`src/rtl/cpu_sequencer.sv`:
```
// cpu_sequencer: 8-bit CPU bus/control sequencer.
// Walks each instruction through opcode fetch, an optional immediate byte,
// an optional data-memory read or write, and a one-cycle execute strobe.
// HALT sleeps until an interrupt is pending. Interrupt entry pushes the PC
// high byte then the low byte, and then vectors to 0x0040 + 8*n.
//
// Ports:
//   clk, rst                 clock and synchronous active-high reset
//   mem_*                    8-bit data / 16-bit address bus with ready handshake
//   imm_en, mem_op, is_halt  decoder results for the latched opcode
//   hl_addr, reg_wdata       address and store data for the data phase
//   pc_load, pc_target       branch-taken flag and branch target, sampled in EXEC
//   int_req, ime, sp         pending interrupts, master enable, stack pointer
//   opcode, imm, mem_data    latched instruction and operand bytes
//   pc                       program counter
//   exec_en, sp_dec, int_ack one-cycle strobes
//
// state      | meaning
// FETCH      | read opcode at pc
// DECODE     | one idle cycle while the decoder settles
// IMM        | read immediate byte at pc
// MEM        | data read/write at hl_addr
// EXEC       | execute strobe, optional branch
// HALTED     | sleep until int_req != 0
// PUSH_HI    | write pc[15:8] to sp-1
// PUSH_LO    | write pc[7:0] to sp-2
// VECTOR     | acknowledge interrupt, jump to its vector
module cpu_sequencer #(
  parameter logic [15:0] RESET_PC = 16'h0000
) (
  input  logic        clk,
  input  logic        rst,
  input  logic [7:0]  mem_rdata,
  input  logic        mem_ready,
  input  logic        imm_en,
  input  logic [1:0]  mem_op,
  input  logic        is_halt,
  input  logic [15:0] hl_addr,
  input  logic [7:0]  reg_wdata,
  input  logic        pc_load,
  input  logic [15:0] pc_target,
  input  logic [4:0]  int_req,
  input  logic        ime,
  input  logic [15:0] sp,
  output logic [15:0] mem_addr,
  output logic [7:0]  mem_wdata,
  output logic        mem_rd,
  output logic        mem_wr,
  output logic [7:0]  opcode,
  output logic [7:0]  imm,
  output logic [7:0]  mem_data,
  output logic [15:0] pc,
  output logic        exec_en,
  output logic        sp_dec,
  output logic [4:0]  int_ack
);

  typedef enum logic [3:0] {
    ST_FETCH, ST_DECODE, ST_IMM, ST_MEM, ST_EXEC,
    ST_HALTED, ST_PUSH_HI, ST_PUSH_LO, ST_VECTOR
  } state_e;

  state_e      state_q, state_d;
  logic [15:0] pc_q, pc_d;
  logic [7:0]  opcode_q, opcode_d;
  logic [7:0]  imm_q, imm_d;
  logic [7:0]  mem_data_q, mem_data_d;

  logic        data_phase;
  logic        int_pending;
  logic [2:0]  vec_n;
  logic        vec_hit;

  // Reserved mem_op 11 behaves like "none".
  assign data_phase  = (mem_op == 2'b01) || (mem_op == 2'b10);
  assign int_pending = |int_req;

  // Lowest set bit wins: scan downwards so the last match is the lowest index.
  always_comb begin
    vec_n   = 3'd0;
    vec_hit = 1'b0;
    for (int i = 4; i >= 0; i--) begin
      if (int_req[i]) begin
        vec_n   = 3'(i);
        vec_hit = 1'b1;
      end
    end
  end

  always_comb begin
    state_d    = state_q;
    pc_d       = pc_q;
    opcode_d   = opcode_q;
    imm_d      = imm_q;
    mem_data_d = mem_data_q;
    mem_addr   = 16'h0000;
    mem_wdata  = 8'h00;
    mem_rd     = 1'b0;
    mem_wr     = 1'b0;
    exec_en    = 1'b0;
    sp_dec     = 1'b0;
    int_ack    = 5'b00000;

    case (state_q)
      ST_FETCH: begin
        mem_rd   = 1'b1;
        mem_addr = pc_q;
        if (mem_ready) begin
          opcode_d = mem_rdata;
          pc_d     = pc_q + 16'd1;
          state_d  = ST_DECODE;
        end
      end
      ST_DECODE: begin
        if (is_halt)         state_d = ST_HALTED;
        else if (imm_en)     state_d = ST_IMM;
        else if (data_phase) state_d = ST_MEM;
        else                 state_d = ST_EXEC;
      end
      ST_IMM: begin
        mem_rd   = 1'b1;
        mem_addr = pc_q;
        if (mem_ready) begin
          imm_d   = mem_rdata;
          pc_d    = pc_q + 16'd1;
          state_d = data_phase ? ST_MEM : ST_EXEC;
        end
      end
      ST_MEM: begin
        mem_addr = hl_addr;
        if (mem_op == 2'b01) begin
          mem_wr    = 1'b1;
          mem_wdata = reg_wdata;
        end else if (mem_op == 2'b10) begin
          mem_rd = 1'b1;
          if (mem_ready) mem_data_d = mem_rdata;
        end
        if (mem_ready) state_d = ST_EXEC;
      end
      ST_EXEC: begin
        exec_en = 1'b1;
        if (pc_load) pc_d = pc_target;
        state_d = (ime && int_pending) ? ST_PUSH_HI : ST_FETCH;
      end
      ST_HALTED: begin
        if (int_pending) state_d = ime ? ST_PUSH_HI : ST_FETCH;
      end
      ST_PUSH_HI: begin
        mem_wr    = 1'b1;
        mem_addr  = sp - 16'd1;
        mem_wdata = pc_q[15:8];
        if (mem_ready) begin
          sp_dec  = 1'b1;
          state_d = ST_PUSH_LO;
        end
      end
      ST_PUSH_LO: begin
        // sp may not reflect the first decrement yet, so address from the
        // original value.
        mem_wr    = 1'b1;
        mem_addr  = sp - 16'd2;
        mem_wdata = pc_q[7:0];
        if (mem_ready) begin
          sp_dec  = 1'b1;
          state_d = ST_VECTOR;
        end
      end
      ST_VECTOR: begin
        if (vec_hit) begin
          int_ack = 5'b00001 << vec_n;
          pc_d    = 16'h0040 + {10'd0, vec_n, 3'b000};
        end
        state_d = ST_FETCH;
      end
      default: state_d = ST_FETCH;
    endcase

    // While reset is held, nothing leaves the block: all requests and strobes
    // stay low, so a transfer that reset interrupts is dropped.
    if (rst) begin
      mem_addr  = 16'h0000;
      mem_wdata = 8'h00;
      mem_rd    = 1'b0;
      mem_wr    = 1'b0;
      exec_en   = 1'b0;
      sp_dec    = 1'b0;
      int_ack   = 5'b00000;
    end
  end

  always_ff @(posedge clk) begin
    if (rst) begin
      state_q    <= ST_FETCH;
      pc_q       <= RESET_PC;
      opcode_q   <= 8'h00;
      imm_q      <= 8'h00;
      mem_data_q <= 8'h00;
    end else begin
      state_q    <= state_d;
      pc_q       <= pc_d;
      opcode_q   <= opcode_d;
      imm_q      <= imm_d;
      mem_data_q <= mem_data_d;
    end
  end

  assign pc       = pc_q;
  assign opcode   = opcode_q;
  assign imm      = imm_q;
  assign mem_data = mem_data_q;

endmodule

```
`config.mk`:
```
export PLATFORM = ihp-sg13g2
export DESIGN_NAME = cpu_sequencer
export DESIGN_NICKNAME = d
export VERILOG_FILES = /design/src/rtl/cpu_sequencer.sv
export SDC_FILE = /design/constraint.sdc
export NUM_CORES = 1
export LEC_CHECK = 0
export ABC_CLOCK_PERIOD_IN_PS = 1700
export CAP_MARGIN = 20
export CORE_MARGIN = 24
export CORE_UTILIZATION = 35
export CTS_CLUSTER_SIZE = 4
export DETAILED_ROUTE_END_ITERATION = 7
export DONT_BUFFER_PORTS = 1
export GPL_TIMING_DRIVEN = 0
export SETUP_SLACK_MARGIN = 0.15
export SLEW_MARGIN = 20
export SYNTH_ARGS = -nofsm -noshare
export SYNTH_HDL_FRONTEND = slang
export SYNTH_SLANG_ARGS = --single-unit
```
`constraint.sdc`:
```
create_clock -name clk -period 1.7 [get_ports clk]
set_input_delay 0.34 -clock clk [delete_from_list [all_inputs] [get_ports clk]]
set_output_delay 0.34 -clock clk [all_outputs]
set_load 0.01 [all_outputs]
```
==> flow_metrics.env, run 1 <==
export IMPL_hold_slack_ns=0.207
export IMPL_finalSetupViolCount=7
export IMPL_diodes=0
export IMPL_peakVddDrop_mv=6.13
export IMPL_dp_hpwl_um=18800
export IMPL_ant_nets=0
export IMPL_wl_metal3_um=10300
export IMPL_tap_cells=0
export IMPL_yosysWarnings=1
export IMPL_drive_above_1_share=0.236
export IMPL_period_minus_slack_ns=1.73
export IMPL_clock_sinks=44
export IMPL_slew_headroom=0.860
export IMPL_routed_wirelength_um=24100
export IMPL_wl_metal4_um=2340
export IMPL_nNetsFinal=740
export IMPL_cp_slowest_cell="dfrbpq_1"
export IMPL_areaGrowthSynthToFinish_pct=34.0
export IMPL_top_layer="Metal5"
export IMPL_synth_top_cell_area_share=0.325
export IMPL_drtPass1Iterations=5
export IMPL_max_freq_mhz=577
export IMPL_slew_viol_final=0
export IMPL_fin_crit_sh=1.02
export IMPL_start_util=0.365
export IMPL_clockBufferDepth=2
export IMPL_syn_avg_cell_area_um2=12.7
export IMPL_cp_required_ns=1.36
export IMPL_critPathMaxFanout=8
export IMPL_antenna_found_initial=0
export IMPL_p_leak_nw=644
export IMPL_rsz0062_at_grt="yes"
export IMPL_synth_top_flop_cell="dfrbpq_1"
export IMPL_arrival_ns=1.39
export IMPL_die_y_um=186
export IMPL_num_io_pins=151
export IMPL_wire_per_inst_um=36.3
export IMPL_place_gp_congestion=0.553
export IMPL_synth_area_leader_cell="dfrbpq_1"
export IMPL_max_slew_worst_pin_slew_ns=0.352
export IMPL_grt_pass1_vias=4319
export IMPL_fill_cells=1042
export IMPL_via_count=4660
export IMPL_synth_area_leaders="dfrbpq_1 (32%), nand2_1 (8.5%), a21oi_1 (7.7%)"
export IMPL_power_density_nw_per_um2=492
export IMPL_grtUsageTotal=0.0915
export IMPL_hold_viol=0
export IMPL_worst_slack_ns=-0.0333
export IMPL_syn_inst=522
export IMPL_r2r_slack_ns=0.21
export IMPL_grt_ovfl_total=0
export IMPL_first_iter_violations=622
export IMPL_maxCapViolations=0
export IMPL_status="finished, violations left"
export IMPL_clkSlewWorstSetupHoldPaths_ns=0.05
export IMPL_synth_area_um2=6640
export IMPL_fp_row_count=35
export IMPL_crit_path_end_kind="primary output"
export IMPL_grt_max_degree=9
export IMPL_io_buffers=0
export IMPL_ys_ff_latch=44
export IMPL_ys_types=33
export IMPL_ctsRootBufferMaster="buf_4"
export IMPL_cp_start_kind="flip-flop"
export IMPL_htree_levels=3
export IMPL_avgViaCountPerCell=7.02
export IMPL_drv_fanout=0
export IMPL_cts_tree="done"
export IMPL_grt_first_pass_wirelength_um=34200
export IMPL_final_cell_mix="nand2_1 (75), buf_1 (57), dfrbpq_1 (44), tiehi (44)"
export IMPL_final_common_cell="nand2_1"
export IMPL_cts_made_buffers=9
export IMPL_violations="negative setup slack"
export IMPL_wl_metal2_um=11400
export IMPL_min_delay_path_class="primary input to flip-flop"
export IMPL_critPathMaxStageDelay_ns=0.18
export IMPL_path_class="flip-flop to primary output"
export IMPL_path_cells="buf_2 -> buf_8 -> and2_2 -> and2_1 -> buf_2 -> buf_8 -> and2_1 -> buf_2 -> buf_8 -> a22oi_1 -> nor2_2"
export IMPL_clkLatencyLatePin_ns=0.24
export IMPL_yosysSeqAreaShare=0.325
export IMPL_dieArea_um2=34500
export IMPL_core_um2=18200
export IMPL_die_w_um=186
export IMPL_skew_ns=0.00894
export IMPL_finalSetupTns_ns=-0.109
export IMPL_drcViolationCount=0
[cell families (layout without fill, tap and decap cells)]
kind of cell	after synthesis	after routing	synth area share
AND/OR/NAND/NOR	248	248	0.338
AO/OA/AOI/OAI	142	142	0.215
buffers and inverters	74	173	0.0889
flip-flops	44	44	0.325
XOR/XNOR	7	7	0.0153
multiplexers	6	6	0.0164
other	1	44	0.00109
[report_power, final]
group | internal [mW] | total, mW | switching (mW)
Combinational | 1.14 | 2.23 | 1.09
Sequential | 1.57 | 1.68 | 0.105
Clock | 0.202 | 0.471 | 0.268
[registers in the layout (all words and copies together), names as in the netlist]
name and flops:
pc 16, opcode 8, state_q 4, imm 8, mem_data 8
[per-layer routing]
layer	vias up	track usage
Metal5	-	0
Metal4	11	0.0104
Metal3	360	0.138
Metal2	2175	0.230
Metal1	2114	-
[worst max-delay path: cells and delay by family (launching register included)]
| kind | cells | cell delay (ns) |
|---|---|---|
| buffers and inverters | 6 | 0.49 |
| DFF | 1 | 0.18 |
| AOI/OAI and AO/OA | 1 | 0.08 |
| and+or+nand+nor | 4 | 0.41 |
[per-stage QoR]
stage                     cells  utilization  total power, mW  area, µm²  setup slack, ns
after floorplan             565            -             2.60       6950            0.198
after global placement      565        0.383             2.94       6950           0.0385
after detailed placement    602        0.397             3.07       7220           -0.212
after CTS                   651        0.469             4.10       8520          -0.0358
after global routing        664        0.489             4.58       8890           -0.123
final                       664        0.489             4.38       8890          -0.0333
[what timing repair did]
| item | 4_1_cts | 5_1_grt |
|---|---|---|
| setup buffers | 36 | 13 |
| cloned | 0 | 0 |
| endpoints found under the setup margin | 48 | 47 |
| resized for setup | 138 | 40 |
| pin swaps | 40 | 27 |
| hold buffers | 0 | 0 |
[cell type report]
class | count | area, µm² | area share
Timing Repair Buffer | 86 | 1280 | 0.144
Inverter | 20 | 109 | 0.0122
Buffer | 54 | 704 | 0.0792
Multi-Input combinational cell | 403 | 4170 | 0.469
Tie cell | 44 | 319 | 0.0359
Clock inverter | 4 | 21.8 | 0.00245
Sequential cell | 44 | 2160 | 0.242
Clock buffer | 9 | 131 | 0.0147
[path summary, 6_finish.rpt]
kind	cells after the start	startpoint	end
worst max-delay path	11	state_q[1]	mem_wdata[1]
worst min register to register	2	opcode[2]	opcode[2]
worst min-delay path	2	mem_rdata[1]	imm[1]
worst max register to register	13	state_q[1]	pc[5]
[synth_stat cells (13+ instances only)]
library cell	count
a21oi_1	56
a22oi_1	36
and2_1	13
buf_1	23
buf_2	25
dfrbpq_1	44
inv_1	20
nand2_1	78
nand3_1	15
nor2_1	47
nor2b_1	14
nor3_1	20
o21ai_1	32
Power figures use the tool's default switching activity.
==> inputs of run 2 (changes only) <==
--- a/config.mk
+++ b/config.mk
@@ -5,10 +5,11 @@
 export SDC_FILE = /design/constraint.sdc
 export NUM_CORES = 1
 export LEC_CHECK = 0
-export ABC_CLOCK_PERIOD_IN_PS = 1700
+export ABC_CLOCK_PERIOD_IN_PS = 1980
 export CAP_MARGIN = 20
 export CORE_MARGIN = 24
 export CORE_UTILIZATION = 35
+export CTS_BUF_LIST = sg13g2_buf_8
 export CTS_CLUSTER_SIZE = 4
 export DETAILED_ROUTE_END_ITERATION = 7
 export DONT_BUFFER_PORTS = 1
==> constraint.sdc (replaced) <==
create_clock -name clk -period 1.98 [get_ports clk]
set_input_delay 0.396 -clock clk [delete_from_list [all_inputs] [get_ports clk]]
set_output_delay 0.396 -clock clk [all_outputs]
set_load 0.01 [all_outputs]
==> run 2 against run 1 <==
Net effect: the flow now finishes without violations; sequential share of layout area grew 2.9 points; register-to-register slack gained 0.03 ns; final cell count shrank 4.2%; global-route usage shrank 0.55 points; critical path type is now primary input to primary output; largest cell class unchanged; largest power group is now registers.
==> flow_metrics.env, run 2 (synthesized netlist as in run 1, its figures left out) <==
export IMPL_status="finished clean"
export IMPL_clockBufferDepth=2
export IMPL_drtPass1Iterations=5
export IMPL_instances_no_fill=636
export IMPL_grt_ovfl_total=0
export IMPL_final_cell_mix="nand2_1 (78), buf_1 (57), a21oi_1 (45)"
export IMPL_drcViolationCount=0
export IMPL_r2r_slack_ns=0.24
export IMPL_skew_ns=0.00295
export IMPL_rsz0062_at_grt="yes"
export IMPL_placed_area_um2=7220
export IMPL_num_io_pins=151
export IMPL_die_w_um=186
export IMPL_path_class="primary input to primary output"
export IMPL_fp_row_count=35
export IMPL_grtUsageTotal=0.0860
export IMPL_diodes=0
export IMPL_arrival_ns=1.37
export IMPL_hold_viol=0
export IMPL_slew_headroom=0.871
export IMPL_fin_crit_sh=0.894
export IMPL_crit_path_end_kind="primary output"
export IMPL_routed_wirelength_um=22800
export IMPL_core_um2=18200
export IMPL_drv_fanout=0
export IMPL_clkLatencyLatePin_ns=0.18
export IMPL_fill_cells=1124
export IMPL_antenna_found_initial=0
export IMPL_finalSetupViolCount=0
export IMPL_place_gp_congestion=0.553
export IMPL_final_area_um2=7940
export IMPL_start_util=0.365
export IMPL_dieArea_um2=34500
export IMPL_ctsRootBufferMaster="buf_8"
export IMPL_final_common_cell="nand2_1"
export IMPL_die_y_um=186
export IMPL_dp_hpwl_um=18800
export IMPL_cp_required_ns=1.58
export IMPL_nNetsFinal=712
export IMPL_min_delay_path_class="primary input to flip-flop"
export IMPL_areaGrowthSynthToFinish_pct=19.7
export IMPL_placedCellCount=602
export IMPL_maxCapViolations=0
export IMPL_p_leak_nw=674
export IMPL_max_freq_mhz=565
export IMPL_wire_per_inst_um=35.8
export IMPL_hold_slack_ns=0.325
export IMPL_peakVddDrop_mv=5.18
export IMPL_max_slew_worst_pin_slew_ns=0.323
export IMPL_via_count=4374
export IMPL_clock_sinks=44
export IMPL_ant_nets=0
export IMPL_cts_tree="done"
export IMPL_htree_levels=3
export IMPL_power_density_nw_per_um2=439
export IMPL_clkSlewWorstSetupHoldPaths_ns=0.03
export IMPL_io_buffers=0
export IMPL_grt_first_pass_wirelength_um=32000
export IMPL_cts_made_buffers=9
export IMPL_drive_above_1_share=0.148
export IMPL_finalSetupTns_ns=0
export IMPL_grt_pass1_vias=4040
export IMPL_period_minus_slack_ns=1.77
export IMPL_largest_reg_flops=16
export IMPL_critPathMaxFanout=6
export IMPL_slew_viol_final=0
export IMPL_grt_max_degree=9
export IMPL_avgViaCountPerCell=6.88
export IMPL_tap_cells=0
export IMPL_cp_start_kind="primary input"
export IMPL_first_iter_violations=544
[run 2: cell types whose count changed in the layout (fill, tap and decap cells not counted), moves of 4 or more]
cell / delta
buf_16: -8
nor4_1: +4
buf_8: -12
nor3_2: -5
buf_4: -8
nor2_2: -7
nor4_2: -4
a21oi_1: +9
nor2_1: +7
a21oi_2: -9
nor3_1: +5
[run 2: where the power goes]
part	internal, mW	total [mW]	switching, mW
Combinational	0.622	1.44	0.819
Clock	0.341	0.598	0.257
Sequential	1.36	1.45	0.0889
Total	2.32	3.48	1.16
[run 2: layout make-up]
class | instances | area, µm² | share of cell area
clock buffer | 9 | 212 | 0.0267
inverter | 20 | 109 | 0.0137
multi-input combinational | 403 | 3980 | 0.502
sequential | 44 | 2160 | 0.271
clock inverter | 4 | 21.8 | 0.00274
buffer | 54 | 546 | 0.0688
tie | 44 | 319 | 0.0402
timing repair buffer | 58 | 591 | 0.0745
[run 2: path summary, 6_finish.rpt]
kind              depth (start not counted)         start      endpoint
hold reg to reg                           2     opcode[2]     opcode[2]
setup / recovery                          9         sp[6]  mem_addr[10]
setup reg to reg                          9         pc[0]        pc[15]
hold / removal                            2  mem_rdata[7]   mem_data[7]
[run 2: layer usage]
metal	wire length (µm)	share of wire	up-vias	track usage
Metal2	11000	0.48	2059	0.216
Metal4	1730	0.076	3	0.00459
Metal5	17	0.00075	-	0
Metal1	-	-	2050	-
Metal3	10000	0.44	262	0.133
[run 2: what timing repair did]
item	CTS	global route
setup endpoints to repair	28	28
gates cloned	0	0
hold buffers	0	0
resized for setup	47	23
setup buffers	2	19
pin swaps	2	7
[run 2: through the flow]
step | setup slack, ns | utilization | total power, mW
after floorplan | 0.366 | - | 2.24
after global placement | 0.207 | 0.383 | 2.53
after detailed placement | -0.0436 | 0.397 | 2.63
after CTS | 0.148 | 0.420 | 3.32
after global routing | 0.140 | 0.437 | 3.65
final | 0.210 | 0.437 | 3.48
[run 2: worst max-delay path, cell delays in order]
cell and delay [ns]:
nor4_2 0.12, buf_2 0.13, nand4_1 0.17, buf_1 0.11, buf_1 0.07, buf_1 0.07, buf_1 0.07, a21o_1 0.12
a21oi_2 0.10
==> inputs of run 3 (changes only) <==
--- a/config.mk
+++ b/config.mk
@@ -8,12 +8,13 @@
 export ABC_CLOCK_PERIOD_IN_PS = 1980
 export CAP_MARGIN = 20
 export CORE_MARGIN = 24
-export CORE_UTILIZATION = 35
+export CORE_UTILIZATION = 40
 export CTS_BUF_LIST = sg13g2_buf_8
 export CTS_CLUSTER_SIZE = 4
 export DETAILED_ROUTE_END_ITERATION = 7
 export DONT_BUFFER_PORTS = 1
 export GPL_TIMING_DRIVEN = 0
+export RECOVER_POWER = 100
 export SETUP_SLACK_MARGIN = 0.15
 export SLEW_MARGIN = 20
 export SYNTH_ARGS = -nofsm -noshare
==> run 3 against run 2 <==
Net effect: wire length is 1.7% lower; final cell count is 1.9% lower; via count is 3.0% lower; register-to-register slack hardly changed; critical path type is now flip-flop to primary output.
==> flow_metrics.env, run 3 (synthesized netlist as in run 1, its figures left out) <==
export IMPL_tap_cells=0
export IMPL_path_cells="buf_4 -> buf_1 -> buf_4 -> nor3_1 -> buf_1 -> buf_4 -> buf_2 -> buf_8 -> a22oi_1 -> a21oi_1"
export IMPL_clockBufferDepth=2
export IMPL_cp_start_kind="flip-flop"
export IMPL_clock_sinks=44
export IMPL_wire_per_inst_um=35.9
export IMPL_io_buffers=0
export IMPL_die_w_um=177
export IMPL_critPathMaxStageDelay_ns=0.20
export IMPL_max_slew_worst_pin_slew_ns=0.580
export IMPL_drv_fanout=0
export IMPL_grt_pass1_vias=4072
export IMPL_status="finished clean"
export IMPL_grt_first_pass_wirelength_um=32000
export IMPL_finalSetupViolCount=0
export IMPL_p_int_mw=2.23
export IMPL_r2r_end="pc[7]"
export IMPL_clkSlewWorstSetupHoldPaths_ns=0.03
export IMPL_period_minus_slack_ns=1.84
export IMPL_hold_path_startpoint="mem_rdata[7]"
export IMPL_wl_metal3_um=10500
export IMPL_critPathMaxFanout=8
export IMPL_maxCapViolations=0
export IMPL_dp_hpwl_um=18400
export IMPL_grtUsageTotal=0.0940
export IMPL_largest_reg_flops=16
export IMPL_path_class="flip-flop to primary output"
export IMPL_hold_viol=0
export IMPL_wl_metal2_um=10900
export IMPL_r2r_start="state_q[1]"
export IMPL_power_density_nw_per_um2=441
export IMPL_max_freq_mhz=544
export IMPL_instances_no_fill=624
export IMPL_critical_path_top_delay_family="buffers and inverters"
export IMPL_p_clk_frac=0.175
export IMPL_cts_hold_buffers=0
export IMPL_skew_ns=0.00415
export IMPL_cts_tree="done"
export IMPL_fin_crit_sh=0.929
export IMPL_slew_viol_final=0
export IMPL_ant_nets=0
export IMPL_fp_row_count=33
export IMPL_via_count=4242
export IMPL_place_gp_congestion=0.612
export IMPL_min_to="mem_data[7]"
export IMPL_final_common_cell="nand2_1"
export IMPL_dieArea_um2=31300
export IMPL_min_delay_path_class="primary input to flip-flop"
export IMPL_drtPass1Iterations=4
export IMPL_start_util=0.414
export IMPL_avgViaCountPerCell=6.80
export IMPL_final_cell_mix="nand2_1 (78), buf_1 (60), a21oi_1 (53)"
export IMPL_htree_levels=3
export IMPL_first_iter_violations=423
export IMPL_areaGrowthSynthToFinish_pct=15.9
export IMPL_cts_made_buffers=9
export IMPL_hold_path_cell_count=2
export IMPL_ctsRootBufferMaster="buf_8"
export IMPL_grt_max_degree=9
export IMPL_arrival_ns=1.44
export IMPL_antenna_found_initial=0
export IMPL_combPwrFrac=0.398
export IMPL_place_ws_ns=0.0114
export IMPL_power_mw=3.39
export IMPL_die_y_um=177
export IMPL_r2r_slack_ns=0.24
export IMPL_switching_share=0.342
export IMPL_cp_slowest_cell="a21oi_1"
export IMPL_pwr_share_seq=0.427
export IMPL_diodes=0
export IMPL_crit_path_end_kind="primary output"
export IMPL_reg2reg_depth=11
export IMPL_finalSetupTns_ns=0
export IMPL_rsz0062_at_grt="yes"
export IMPL_num_io_pins=151
export IMPL_top_layer="Metal4"
export IMPL_routed_wirelength_um=22400
export IMPL_clkLatencyLatePin_ns=0.18
export IMPL_worst_slack_ns=0.141
export IMPL_placedCellCount=602
export IMPL_p_leak_nw=544
export IMPL_nNetsFinal=700
export IMPL_cp_required_ns=1.58
export IMPL_drive_above_1_share=0.101
export IMPL_p_switching_mw=1.16
export IMPL_core_um2=16000
export IMPL_wl_metal4_um=1090
export IMPL_grt_ovfl_total=0
export IMPL_finish_utilization=0.479
export IMPL_path_buf_inv=7
export IMPL_peakVddDrop_mv=7.35
export IMPL_slew_headroom=0.769
export IMPL_drcViolationCount=0
export IMPL_cpMostUsedCell="buf_4"
[run 3: what timing repair did]
item	in CTS	in global routing
setup endpoints to repair	28	27
setup buffers	3	6
gates resized for setup	49	19
cloned	0	0
pin swaps	3	8
[run 3: how the worst max path moves through the flow]
| stage | start | to | slack, ns | depth (start not counted) |
|---|---|---|---|---|
| after floorplan | sp[3] | mem_addr[14] | 0.37 | 5 |
| after global placement | sp[3] | mem_addr[14] | 0.15 | 5 |
| after detailed placement | rst | mem_addr[15] | 0.01 | 7 |
| after CTS | state_q[2] | mem_addr[14] | 0.11 | 11 |
| after global routing | state_q[0] | mem_wdata[4] | 0.05 | 11 |
| final | state_q[2] | mem_addr[3] | 0.14 | 10 |
[run 3: cell type report]
type	instances	area [µm²]
fill	1020	8360
multi-input combinational	403	3910
sequential	44	2160
buffer	54	488
timing repair buffer	46	475
tie	44	319
clock buffer	9	212
inverter	20	109
clock inverter	4	21.8
[run 3: through the flow]
step / hold WS (ns) / area (µm²)
6_report: 0.328 / 7690
3_3_place_gp: 0.325 / 6950
2_1_floorplan: 0.303 / 6950
4_1_cts: 0.314 / 7660
5_1_grt: 0.313 / 7690
3_5_place_dp: 0.333 / 7220
[run 3: worst register-to-register path, stage by stage (launching register included)]
cell and delay (ns):
dfrbpq_1 0.17, buf_2 0.09, buf_2 0.13, nand3b_1 0.10
a21oi_1 0.08, a21oi_1 0.09, buf_4 0.12, buf_1 0.20
buf_1 0.16, buf_1 0.21, nor3_1 0.10, o21ai_1 0.14
[run 3: power by group through the flow]
stage | sequential (mW) | combinational [mW] | clock [mW]
2_1_floorplan | 1.42 | 0.817 | 0
3_3_place_gp | 1.46 | 1.07 | 0
3_5_place_dp | 1.46 | 1.19 | 0
4_1_cts | 1.45 | 1.28 | 0.599
5_1_grt | 1.46 | 1.45 | 0.631
6_report | 1.45 | 1.35 | 0.594
[run 3: per-layer routing]
layer,track usage,vias to the layer above
Metal4,0.00332,0
Metal3,0.154,183
Metal5,0,-
Metal1,-,2026
Metal2,0.227,2033
